--- src/rtl/mc_control_fsm.sv ---
// ---------------------------------------------------------------------------
// mc_control_fsm
//   Main controller for a multicycle MIPS datapath. It is a Moore FSM that
//   sequences FETCH / DECODE / EXEC / MEM / WB for each instruction. It
//   drives aluop to the downstream ALU decoder, plus all datapath enables
//   and selects. Memory states stall on mem_ready. If memory does not
//   answer within TIMEOUT cycles, the access is aborted back to FETCH.
//
// Parameters
//   TIMEOUT      max cycles spent waiting on mem_ready in one memory state
//                (>= 2)
// Configuration macro
//   MC_CTRL_BNE_EN  when defined, adds bne (op 000101) as a branch-on-not-
//                   zero state. When undefined, that opcode is illegal.
//
// Ports
//   clk          in   clock, rising edge
//   reset        in   synchronous, active-low
//   op[5:0]      in   opcode from the instruction register
//   zero         in   ALU zero flag
//   mem_ready    in   memory ack; the access completes in the cycle it is 1
//   mem_req      out  memory access request (FETCH, MEMRD, MEMWR)
//   memwrite     out  store strobe
//   irwrite      out  instruction register load
//   pcwrite      out  PC load
//   iord         out  0 = PC address, 1 = ALUOut address
//   alusrca      out  0 = PC, 1 = regA
//   alusrcb[1:0] out  00 regB, 01 const 4, 10 signimm, 11 signimm<<2
//   aluop[1:0]   out  00 add, 01 sub, 10 funct-decoded
//   pcsrc[1:0]   out  00 ALU result, 01 ALUOut, 10 jump target
//   regwrite     out  register file write enable
//   regdst       out  0 = rt, 1 = rd
//   memtoreg     out  0 = ALUOut, 1 = memory data
//   illegal_op   out  1-cycle pulse on an unknown opcode
//   mem_timeout  out  1-cycle pulse on a stall abort
// ---------------------------------------------------------------------------
module mc_control_fsm #(
  parameter int TIMEOUT = 16
) (
  input  logic       clk,
  input  logic       reset,
  input  logic [5:0] op,
  input  logic       zero,
  input  logic       mem_ready,
  output logic       mem_req,
  output logic       memwrite,
  output logic       irwrite,
  output logic       pcwrite,
  output logic       iord,
  output logic       alusrca,
  output logic [1:0] alusrcb,
  output logic [1:0] aluop,
  output logic [1:0] pcsrc,
  output logic       regwrite,
  output logic       regdst,
  output logic       memtoreg,
  output logic       illegal_op,
  output logic       mem_timeout
);

  localparam int CW = (TIMEOUT > 2) ? $clog2(TIMEOUT) : 1;
  localparam logic [CW-1:0] LIMIT = CW'(TIMEOUT - 1);

  localparam logic [5:0] OP_RTYPE = 6'b000000;
  localparam logic [5:0] OP_LW    = 6'b100011;
  localparam logic [5:0] OP_SW    = 6'b101011;
  localparam logic [5:0] OP_BEQ   = 6'b000100;
  localparam logic [5:0] OP_ADDI  = 6'b001000;
  localparam logic [5:0] OP_J     = 6'b000010;
`ifdef MC_CTRL_BNE_EN
  localparam logic [5:0] OP_BNE   = 6'b000101;
`endif

  typedef enum logic [3:0] {
    FETCH   = 4'd0,
    DECODE  = 4'd1,
    MEMADR  = 4'd2,
    MEMRD   = 4'd3,
    MEMWB   = 4'd4,
    MEMWR   = 4'd5,
    RTYPEEX = 4'd6,
    RTYPEWB = 4'd7,
    BEQEX   = 4'd8,
    ADDIEX  = 4'd9,
    ADDIWB  = 4'd10,
    JEX     = 4'd11,
    BNEEX   = 4'd12
  } state_t;

  state_t        state, state_nxt;
  logic [CW-1:0] cnt, cnt_nxt;
  logic          ill_q, ill_nxt;
  logic          is_mem, timeout;

  // Stall bookkeeping shared by the next-state and output logic.
  assign is_mem  = (state == FETCH) || (state == MEMRD) || (state == MEMWR);
  assign timeout = is_mem && !mem_ready && (cnt == LIMIT);

  // State register
  always_ff @(posedge clk) begin
    if (!reset) begin
      state <= FETCH;
      cnt   <= '0;
      ill_q <= 1'b0;
    end else begin
      state <= state_nxt;
      cnt   <= cnt_nxt;
      ill_q <= ill_nxt;
    end
  end

  // Next-state logic
  always_comb begin
    state_nxt = state;
    ill_nxt   = 1'b0;
    // The counter only keeps counting while we stay in the same memory
    // state. Any other path, including a timeout re-entry into FETCH,
    // starts the next memory state from zero.
    cnt_nxt   = (is_mem && !mem_ready && !timeout) ? cnt + 1'b1 : '0;
    unique case (state)
      FETCH:   if (timeout) state_nxt = FETCH;
               else if (mem_ready) state_nxt = DECODE;
      DECODE: begin
        unique case (op)
          OP_LW, OP_SW: state_nxt = MEMADR;
          OP_RTYPE:     state_nxt = RTYPEEX;
          OP_BEQ:       state_nxt = BEQEX;
          OP_ADDI:      state_nxt = ADDIEX;
          OP_J:         state_nxt = JEX;
`ifdef MC_CTRL_BNE_EN
          OP_BNE:       state_nxt = BNEEX;
`endif
          default: begin
            state_nxt = FETCH;
            ill_nxt   = 1'b1;
          end
        endcase
      end
      MEMADR:  state_nxt = (op == OP_SW) ? MEMWR : MEMRD;
      MEMRD:   if (timeout) state_nxt = FETCH;
               else if (mem_ready) state_nxt = MEMWB;
      MEMWR:   if (timeout || mem_ready) state_nxt = FETCH;
      MEMWB:   state_nxt = FETCH;
      RTYPEEX: state_nxt = RTYPEWB;
      RTYPEWB: state_nxt = FETCH;
      BEQEX:   state_nxt = FETCH;
      BNEEX:   state_nxt = FETCH;
      ADDIEX:  state_nxt = ADDIWB;
      ADDIWB:  state_nxt = FETCH;
      JEX:     state_nxt = FETCH;
      default: state_nxt = FETCH;
    endcase
  end

  // Output logic. The illegal-opcode pulse is registered. Because of that,
  // op never reaches an output combinationally, and the pulse appears in
  // the cycle right after DECODE. Everything is forced low while reset is
  // held, so no strobe can fire in the reset cycle.
  always_comb begin
    mem_req     = 1'b0;
    memwrite    = 1'b0;
    irwrite     = 1'b0;
    pcwrite     = 1'b0;
    iord        = 1'b0;
    alusrca     = 1'b0;
    alusrcb     = 2'b00;
    aluop       = 2'b00;
    pcsrc       = 2'b00;
    regwrite    = 1'b0;
    regdst      = 1'b0;
    memtoreg    = 1'b0;
    illegal_op  = 1'b0;
    mem_timeout = 1'b0;
    if (reset) begin
      illegal_op  = ill_q;
      mem_timeout = timeout;
      unique case (state)
        FETCH: begin
          mem_req = 1'b1;
          alusrcb = 2'b01;
          irwrite = mem_ready;
          pcwrite = mem_ready;
        end
        DECODE:  alusrcb = 2'b11;
        MEMADR, ADDIEX: begin
          alusrca = 1'b1;
          alusrcb = 2'b10;
        end
        MEMRD: begin
          mem_req = 1'b1;
          iord    = 1'b1;
        end
        MEMWB: begin
          regwrite = 1'b1;
          memtoreg = 1'b1;
        end
        MEMWR: begin
          mem_req  = 1'b1;
          iord     = 1'b1;
          memwrite = mem_ready;
        end
        RTYPEEX: begin
          alusrca = 1'b1;
          aluop   = 2'b10;
        end
        RTYPEWB: begin
          regwrite = 1'b1;
          regdst   = 1'b1;
        end
        BEQEX, BNEEX: begin
          alusrca = 1'b1;
          aluop   = 2'b01;
          pcsrc   = 2'b01;
          pcwrite = (state == BEQEX) ? zero : ~zero;
        end
        ADDIWB:  regwrite = 1'b1;
        JEX: begin
          pcsrc   = 2'b10;
          pcwrite = 1'b1;
        end
        default: ;
      endcase
    end
  end

endmodule

--- config.mk ---
export PLATFORM = ihp-sg13g2
export DESIGN_NAME = mc_control_fsm
export DESIGN_NICKNAME = d
export VERILOG_FILES = /design/src/rtl/mc_control_fsm.sv
export SDC_FILE = /design/constraint.sdc
export NUM_CORES = 1
export LEC_CHECK = 0
export ABC_AREA = 1
export BUFFER_PORTS_ARGS = -buffer_cell sg13g2_buf_2
export CELL_PAD_IN_SITES_DETAIL_PLACEMENT = 1
export CELL_PAD_IN_SITES_GLOBAL_PLACEMENT = 2
export CORE_MARGIN = 17
export CORE_UTILIZATION = 29
export CTS_CLUSTER_SIZE = 4
export DETAILED_ROUTE_END_ITERATION = 8
export GPL_ROUTABILITY_DRIVEN = 0
export HOLD_SLACK_MARGIN = 0.02
export PLACE_DENSITY_LB_ADDON = 0.1
export SLEW_MARGIN = 0
export SYNTH_ARGS = -nofsm -noshare
export SYNTH_HDL_FRONTEND = slang
export SYNTH_SLANG_ARGS = --single-unit
--- constraint.sdc ---
create_clock -name clk -period 1.05 [get_ports clk]
set_input_delay 0.21 -clock clk [delete_from_list [all_inputs] [get_ports clk]]
set_output_delay 0.21 -clock clk [all_outputs]
set_load 0.005 [all_outputs]
==> results of run 1 <==
## power breakdown
| group | internal, mW | switching (mW) |
|---|---|---|
| combinational | 0.396 | 0.435 |
| clock | 0.0600 | 0.0863 |
| sequential | 0.563 | 0.0532 |
| total | 1.02 | 0.575 |
## final cells by class
class / count / area [sq um]
inverters: 18 / 107
clock buffers: 3 / 27.2
repair buffers: 64 / 546
flip-flops and latches: 9 / 448
tie cells: 9 / 65.3
fillers: 360 / 2320
multi-input cells: 89 / 894
clock inverters: 1 / 5.44
## worst max-delay path by stage
| stage | to | slack (ns) | cells past startpoint | start |
|---|---|---|---|---|
| floorplan | cnt[1] | 0.09 | 8 | state[1] |
| global placement | alusrca | -0.007 | 6 | state[0] |
| detailed placement | state[2] | -0.06 | 8 | state[0] |
| CTS | mem_timeout | -0.08 | 8 | state[0] |
| global route | mem_timeout | -0.21 | 7 | state[0] |
| finish | pcwrite | -0.12 | 8 | state[0] |
## cell families (layout without fill, tap and decap cells)
logic type / Yosys count / in the layout / share of synthesized area
xor+xnor: 1 / 1 / 0.0104
buf+inv: 21 / 86 / 0.104
other cells: 1 / 9 / 0.00520
compound gates: 11 / 11 / 0.0780
flops: 9 / 9 / 0.316
simple gates: 77 / 77 / 0.486
## metrics by stage
stage	instance area [sq um]	power, mW	hold slack, ns
after detailed placement	1810	1.23	0.267
final	2090	1.59	0.292
after global placement	1810	1.21	0.256
after global routing	2090	1.73	0.316
after CTS	2020	1.52	0.287
after floorplan	1450	0.985	0.245
## metal layers
layer,vias to the layer above,part of all wire,track usage
Metal1,524,-,-
Metal3,13,0.40,0.0747
Metal4,0,0.0098,0
Metal2,424,0.59,0.151
Metal5,-,0,0
## flip-flops by register name (all words and copies together) (netlist names)
signal / cells
state: 4
ill_q: 1
cnt: 4
## critical path, cell delays in order (launching register included)
cell      delay, ns
dfrbpq_2       0.24
buf_1          0.09
nand2_2        0.05
buf_1          0.07
buf_2          0.08
nor3_2         0.10
a21oi_2        0.05
nand2b_1       0.05
buf_2          0.08
## synthesized netlist by cell type (all sizes together), types with 2 or more instances
| cell | n | area (sq um) |
|---|---|---|
| nor2 | 22 | 171 |
| nand2 | 19 | 149 |
| inv | 18 | 99.8 |
| nor3 | 13 | 132 |
| dfrbpq | 9 | 441 |
| nand3 | 7 | 63.5 |
| nand2b | 6 | 59.9 |
| a21oi | 5 | 50.8 |
| o21ai | 5 | 45.4 |
| nor2b | 4 | 36.3 |
| buf | 3 | 45.4 |
| nor4 | 2 | 21.8 |
## what timing repair did
| action | CTS | global route |
|---|---|---|
| pin swaps | 6 | 6 |
| setup buffers | 13 | 5 |
| endpoints found under the hold margin | 0 | 0 |
| resized for setup | 20 | 9 |
| endpoints found under the setup margin | 24 | 23 |
==> impl_metrics.yaml, run 1 <==
timing:
  rsz0062_at_grt: "true"
  drv_fanout: 0
  worst_pin_slew_ns: 0.191
  timing.setup.tns_ns: -0.895
  worst_slack_ns: -0.122
  fin_worst_skew_ns: 0.00210
  relSlewSlack: 0.924
  finalSetupViolCount: 14
  timing.fmax_mhz: 853
  min_period_ns: 1.17
  maxSlewViolCount: 0
  finalCritPeriodShare: 1.12
  timing.final.hold_violations: 0
worst_setup_path:
  path_class: "flop to output pin"
  reg2reg_from: "state[0]"
  reg2reg_depth: 8
  r2r_end: "cnt[1]"
  crit_arrival_ns: 0.96
  r2r_slack_ns: 0
  worstSetupEndpointType: "output pin"
  start_kind: "flop"
  crit_fanout: 6
  worst-endpoint-required_ns: 0.84
floorplan:
  dieArea_sq_mm: 0.0107
  die_h_um: 103
  nWellTaps: 0
  start_util: 0.316
  core_area_sq_mm: 0.00441
  rows: 17
  die-width_um: 103
  pin_count: 27
final_layout:
  drive_gt1_frac: 0.373
  final_common_cell: "buf_2"
  final_cells: 193
  most-common-layout-cells: "buf_2, buf_1, nor2_1"
  syn2layout_area_growth_pct: 50.1
  fin_nets: 204
  final_util: 0.475
  antennaDiodeCount: 0
power:
  max-vdd-ir-drop_mv: 6.06
  power.density_mw_per_mm2: 762
  leakage_nw: 131
global_routing:
  grt_usage: 0.0538
  grt_start_max_net_pins: 7
  grt_pass1_wl_um: 6470
  grt_pass1_vias: 1054
  antenna_found_initial: 0
  overflow: 0
synthesis:
  synth_ff_type: "dfrbpq_1"
  synth_area_sq_mm: 0.00140
  synth-seq-cells: 9
  avgSynthCellArea_sq_um: 11.6
  ys.warnings.count: 1
  netlist_instances: 120
  seq_area_frac_synth: 0.316
  synthDistinctLibCells: 27
clocking:
  ctsHoldBuffers: 0
  cts_root_buf: "buf_2"
  clk_pin_slew_worst_paths_ns: 0.06
  cts_tree: "built"
  h-tree-depth: 1
  clock-sinks: 9
  clockBufferDepth: 2
  clk_latency_ns: 0.16
  cts_buffers: 3
route:
  vias: 961
  drc: 0
  routed_wirelength_um: 3970
  drtIter0Drc: 36
  route.metal4.wl_um: 39
  via_per_inst: 4.98
  wl_metal3_um: 1580
  drtAntennaViolNets: 0
  metal2_length_um: 2360
  post_drt_wl_per_cell_um: 20.6
  dr.pass1.iters: 4
hold_path:
  holdPathEnd: "cnt[0]"
  min_from: "cnt[0]"
  hold_depth: 1
  hp-class: "flop to flop"
status:
  outcome: "complete, but fails checks"
  failed_checks: "setup timing"
placement:
  hpwl_um: 3120
  dp_slack_ns: -0.0622
  portBuffers: 26
  placed_cells: 173
job:
  maxCapViolations: 0
(Power assumes the default switching activity.)
==> run 2: changes to the inputs <==
--- a/config.mk
+++ b/config.mk
@@ -9,8 +9,9 @@
 export BUFFER_PORTS_ARGS = -buffer_cell sg13g2_buf_2
 export CELL_PAD_IN_SITES_DETAIL_PLACEMENT = 1
 export CELL_PAD_IN_SITES_GLOBAL_PLACEMENT = 2
+export CORE_ASPECT_RATIO = 0.75
 export CORE_MARGIN = 17
-export CORE_UTILIZATION = 29
+export CORE_UTILIZATION = 25
 export CTS_CLUSTER_SIZE = 4
 export DETAILED_ROUTE_END_ITERATION = 8
 export GPL_ROUTABILITY_DRIVEN = 0
==> impl_metrics.yaml, run 2 (same netlist as run 1, synthesis figures left out) <==
status:
  outcome: "complete, but fails checks"
  failed_checks: "setup timing"
route:
  post_drt_wl_per_cell_um: 20.2
  drtAntennaViolNets: 0
  drtIter0Drc: 34
  routed_wirelength_um: 4070
  dr.pass1.iters: 4
  vias: 975
  via_per_inst: 4.85
  drc: 0
worst_setup_path:
  crit_arrival_ns: 0.96
  worstSetupEndpointType: "output pin"
  reg2reg_from: "state[0]"
  r2r_slack_ns: -0.06
  start_kind: "flop"
  path_class: "flop to output pin"
  cpPeakStageDelay_ns: 0.20
  worst-endpoint-required_ns: 0.84
  crit_fanout: 4
  r2r_end: "state[0]"
  crit_top_cell: "nand3_1"
  reg2reg_depth: 10
  crit_chain: "buf_1 > nor2_2 > nand2_2 > nand3_1 > nand3_1 > nor2_1 > buf_2"
  slowest_stage: "dfrbpq_2"
final_layout:
  fin_nets: 212
  syn2layout_area_growth_pct: 57.6
  antennaDiodeCount: 0
  final_cells: 201
  reg_top3: "cnt x4, state x4, ill_q x1"
  fillerInstances: 422
  most-common-layout-cells: "buf_2, buf_1, inv_1"
  final_util: 0.423
  drive_gt1_frac: 0.403
hold_path:
  hold_depth: 1
  hp-class: "flop to flop"
  min_from: "cnt[0]"
  holdPathEnd: "cnt[0]"
timing:
  min_period_ns: 1.17
  relSlewSlack: 0.944
  finalSetupViolCount: 20
  finalCritPeriodShare: 1.12
  rsz0062_at_grt: "true"
  timing.final.hold_violations: 0
  maxSlewViolCount: 0
  drv_fanout: 0
  worst_hold_slack_ns: 0.267
  worst_slack_ns: -0.122
  timing.fmax_mhz: 853
  timing.setup.tns_ns: -1.27
  worst_pin_slew_ns: 0.140
  fin_worst_skew_ns: 0.00616
power:
  leakage_nw: 174
  max-vdd-ir-drop_mv: 4.00
  p_seq_frac: 0.364
  intPower_mw: 1.11
  power.density_mw_per_mm2: 772
  power.share.clock: 0.115
  p_sw_mw: 0.593
  combPwrFrac: 0.521
  power_switching_share: 0.349
global_routing:
  antenna_found_initial: 0
  grt_pass1_wl_um: 6290
  grt_pass1_vias: 1028
  grt_start_max_net_pins: 8
  overflow: 0
  grt_usage: 0.0475
floorplan:
  core_area_sq_mm: 0.00520
  die_h_um: 98.7
  die-width_um: 120
  pin_count: 27
  rows: 16
  nWellTaps: 0
  dieArea_sq_mm: 0.0119
  start_util: 0.269
clocking:
  cts_root_buf: "buf_4"
  cts_buffers: 3
  h-tree-depth: 1
  clock-sinks: 9
  clk_latency_ns: 0.17
  clk_pin_slew_worst_paths_ns: 0.04
  clockBufferDepth: 2
  cts_tree: "built"
placement:
  hpwl_um: 3110
  dp_slack_ns: -0.0120
  placed_cells: 172
  portBuffers: 26
job:
  maxCapViolations: 0
[run 2: cell count changes in the layout (fill, tap and decap cells not counted), moves of 3 or more]
cell and change:
nand2_1 -3, buf_1 +5, nand2_2 +3, nor2_1 -3
nor2_2 +3, buf_4 +3
[run 2: worst max-delay path by stage]
stage,from,to,slack [ns],cells after the start
after floorplan,state[1],cnt[1],0.09,8
after global placement,state[0],alusrca,-0.04,6
after detailed placement,state[0],alusrca,-0.01,6
after CTS,state[3],alusrca,-0.10,6
after global routing,state[0],mem_timeout,-0.20,7
final,state[2],mem_timeout,-0.12,7
[run 2: layout make-up]
type / instances / area, sq um / share of cell area
multi-input cells: 89 / 922 / 0.419
repair buffers: 72 / 610 / 0.277
flip-flops and latches: 9 / 448 / 0.204
inverters: 18 / 105 / 0.0479
tie cells: 9 / 65.3 / 0.0297
clock buffers: 3 / 43.5 / 0.0198
clock inverters: 1 / 5.44 / 0.00248
[run 2: through the flow]
step           power, mW  instance area, sq um
2_1_floorplan      0.985                  1450
3_3_place_gp        1.23                  1810
3_5_place_dp        1.24                  1810
4_1_cts             1.56                  2030
5_1_grt             1.83                  2200
6_report            1.70                  2200
[run 2: repair_timing]
item,in CTS,in global routing
gates resized for setup,18,20
setup buffers,15,14
setup endpoints to repair,17,23
pin swaps,9,14
hold buffers,0,0
[run 2: critical path: cells and delay by family (launching register included)]
kind	cells	cell delay, ns
buf+inv	2	0.17
flops	1	0.20
simple gates	5	0.41
[run 2: power by group through the flow]
stage / Combinational (mW) / Sequential (mW) / Clock (mW)
floorplan: 0.376 / 0.609 / 0
global placement: 0.613 / 0.613 / 0
detailed placement: 0.621 / 0.614 / 0
CTS: 0.746 / 0.618 / 0.200
global route: 0.982 / 0.628 / 0.217
finish: 0.885 / 0.618 / 0.195
[run 2: routing by layer]
metal / routed length, um / share of wire / up-vias / track usage
Metal4: 7 / 0.0017 / 0 / 0
Metal1: - / - / 540 / -
Metal2: 2330 / 0.57 / 431 / 0.125
Metal5: 0 / 0 / - / 0
Metal3: 1730 / 0.42 / 4 / 0.0715
==> run 3: changes to the inputs <==
--- a/config.mk
+++ b/config.mk
@@ -17,6 +17,7 @@
 export GPL_ROUTABILITY_DRIVEN = 0
 export HOLD_SLACK_MARGIN = 0.02
 export PLACE_DENSITY_LB_ADDON = 0.1
+export SKIP_CTS_REPAIR_TIMING = 1
 export SLEW_MARGIN = 0
 export SYNTH_ARGS = -nofsm -noshare
 export SYNTH_HDL_FRONTEND = slang
==> impl_metrics.yaml, run 3 (same netlist as run 1, synthesis figures left out) <==
worst_setup_path:
  worst-endpoint-required_ns: 0.84
  path_buf_inv: 3
  crit_top_cell: "buf_2"
  start_kind: "flop"
  worstSetupEndpointType: "output pin"
  crit_arrival_ns: 0.94
  crit_fanout: 5
  slowest_stage: "dfrbpq_2"
  worst_path_dominant_cell_family: "buffers and inverters"
  cpPeakStageDelay_ns: 0.21
  path_class: "flop to output pin"
  crit_chain: "buf_2 > nor3_2 > inv_2 > o21ai_1 > a21o_1 > buf_2"
clocking:
  clk_pin_slew_worst_paths_ns: 0.04
  cts_buffers: 3
  clock-sinks: 9
  h-tree-depth: 1
  clk_latency_ns: 0.17
  clockBufferDepth: 2
  cts_root_buf: "buf_4"
  cts_tree: "built"
route:
  wl_metal3_um: 1730
  drtAntennaViolNets: 0
  post_drt_wl_per_cell_um: 19.8
  drc: 0
  drtIter0Drc: 31
  routed_wirelength_um: 3820
  dr.pass1.iters: 4
  metal2_length_um: 2070
  via_per_inst: 4.99
  vias: 963
  route.metal4.wl_um: 26
  routed.top_layer: "Metal4"
power:
  max-vdd-ir-drop_mv: 4.00
  power.density_mw_per_mm2: 769
  leakage_nw: 181
  power_mw: 1.62
global_routing:
  grt_start_max_net_pins: 8
  overflow: 0
  antenna_found_initial: 0
  grt_usage: 0.0438
  grt_pass1_vias: 1017
  grt_pass1_wl_um: 5880
timing:
  timing.final.hold_violations: 0
  timing.setup.tns_ns: -0.934
  worst_pin_slew_ns: 0.149
  fin_worst_skew_ns: 0.00413
  finalSetupViolCount: 17
  min_period_ns: 1.15
  rsz0062_at_grt: "true"
  worst_hold_slack_ns: 0.280
  maxSlewViolCount: 0
  finalCritPeriodShare: 1.10
  relSlewSlack: 0.941
  timing.fmax_mhz: 866
  drv_fanout: 0
  worst_slack_ns: -0.104
final_layout:
  fillerInstances: 420
  fin_nets: 204
  drive_gt1_frac: 0.383
  antennaDiodeCount: 0
  syn2layout_area_growth_pct: 50.7
  multiInputGateArea_sq_um: 904
  reg_top3: "cnt x4, state x4, ill_q x1"
  final_common_cell: "buf_2"
  most-common-layout-cells: "buf_2, buf_1, inv_1"
  ff_latch_area_sq_um: 448
job:
  maxCapViolations: 0
floorplan:
  pin_count: 27
  die_h_um: 98.7
  die-width_um: 120
  dieArea_sq_mm: 0.0119
  core_area_sq_mm: 0.00520
  rows: 16
  start_util: 0.269
  nWellTaps: 0
placement:
  portBuffers: 26
  dp_slack_ns: -0.0120
  hpwl_um: 3110
status:
  failed_checks: "setup timing"
  outcome: "complete, but fails checks"
hold_path:
  hp-class: "flop to flop"
-- run 3: cell types whose count changed in the layout (fill, tap and decap cells not counted) --
cell	previous run	this run
buf_1	35	30
buf_2	35	33
nand2_1	9	11
nand2_2	10	8
buf_8	1	0
nor2_1	13	14
nor2_2	9	8
nor3_1	6	7
nor3_2	7	6
-- run 3: area by class of cell --
| cell class | count | share of cell area |
|---|---|---|
| Inverter | 18 | 0.0500 |
| Clock inverter | 1 | 0.00259 |
| Clock buffer | 3 | 0.0207 |
| Tie cell | 9 | 0.0311 |
| Timing Repair Buffer | 64 | 0.253 |
| Multi-Input combinational cell | 89 | 0.430 |
| Sequential cell | 9 | 0.213 |
-- run 3: final timing paths --
| path | start | to | slack [ns] | cells after the start |
|---|---|---|---|---|
| max | state[0] | alusrca | -0.10 | 6 |
| min | cnt[0] | cnt[0] | 0.28 | 1 |
| max reg2reg | state[2] | state[0] | -0.03 | 10 |
| min reg2reg | cnt[0] | cnt[0] | 0.28 | 1 |
-- run 3: per-stage QoR --
step,instance area [sq um],std cells,utilization
6_report,2100,193,0.405
5_1_grt,2100,193,0.405
4_1_cts,1860,176,0.357
3_5_place_dp,1810,172,0.348
3_3_place_gp,1810,172,0.348
2_1_floorplan,1450,128,-
-- run 3: where the power goes --
group	switching, mW	internal, mW	total [mW]
Clock	0.0857	0.108	0.194
Sequential	0.0510	0.567	0.618
Combinational	0.414	0.392	0.805
-- run 3: per-layer routing --
metal	vias up	track usage
Metal4	0	0
Metal5	-	0
Metal3	5	0.0718
Metal1	524	-
Metal2	434	0.108
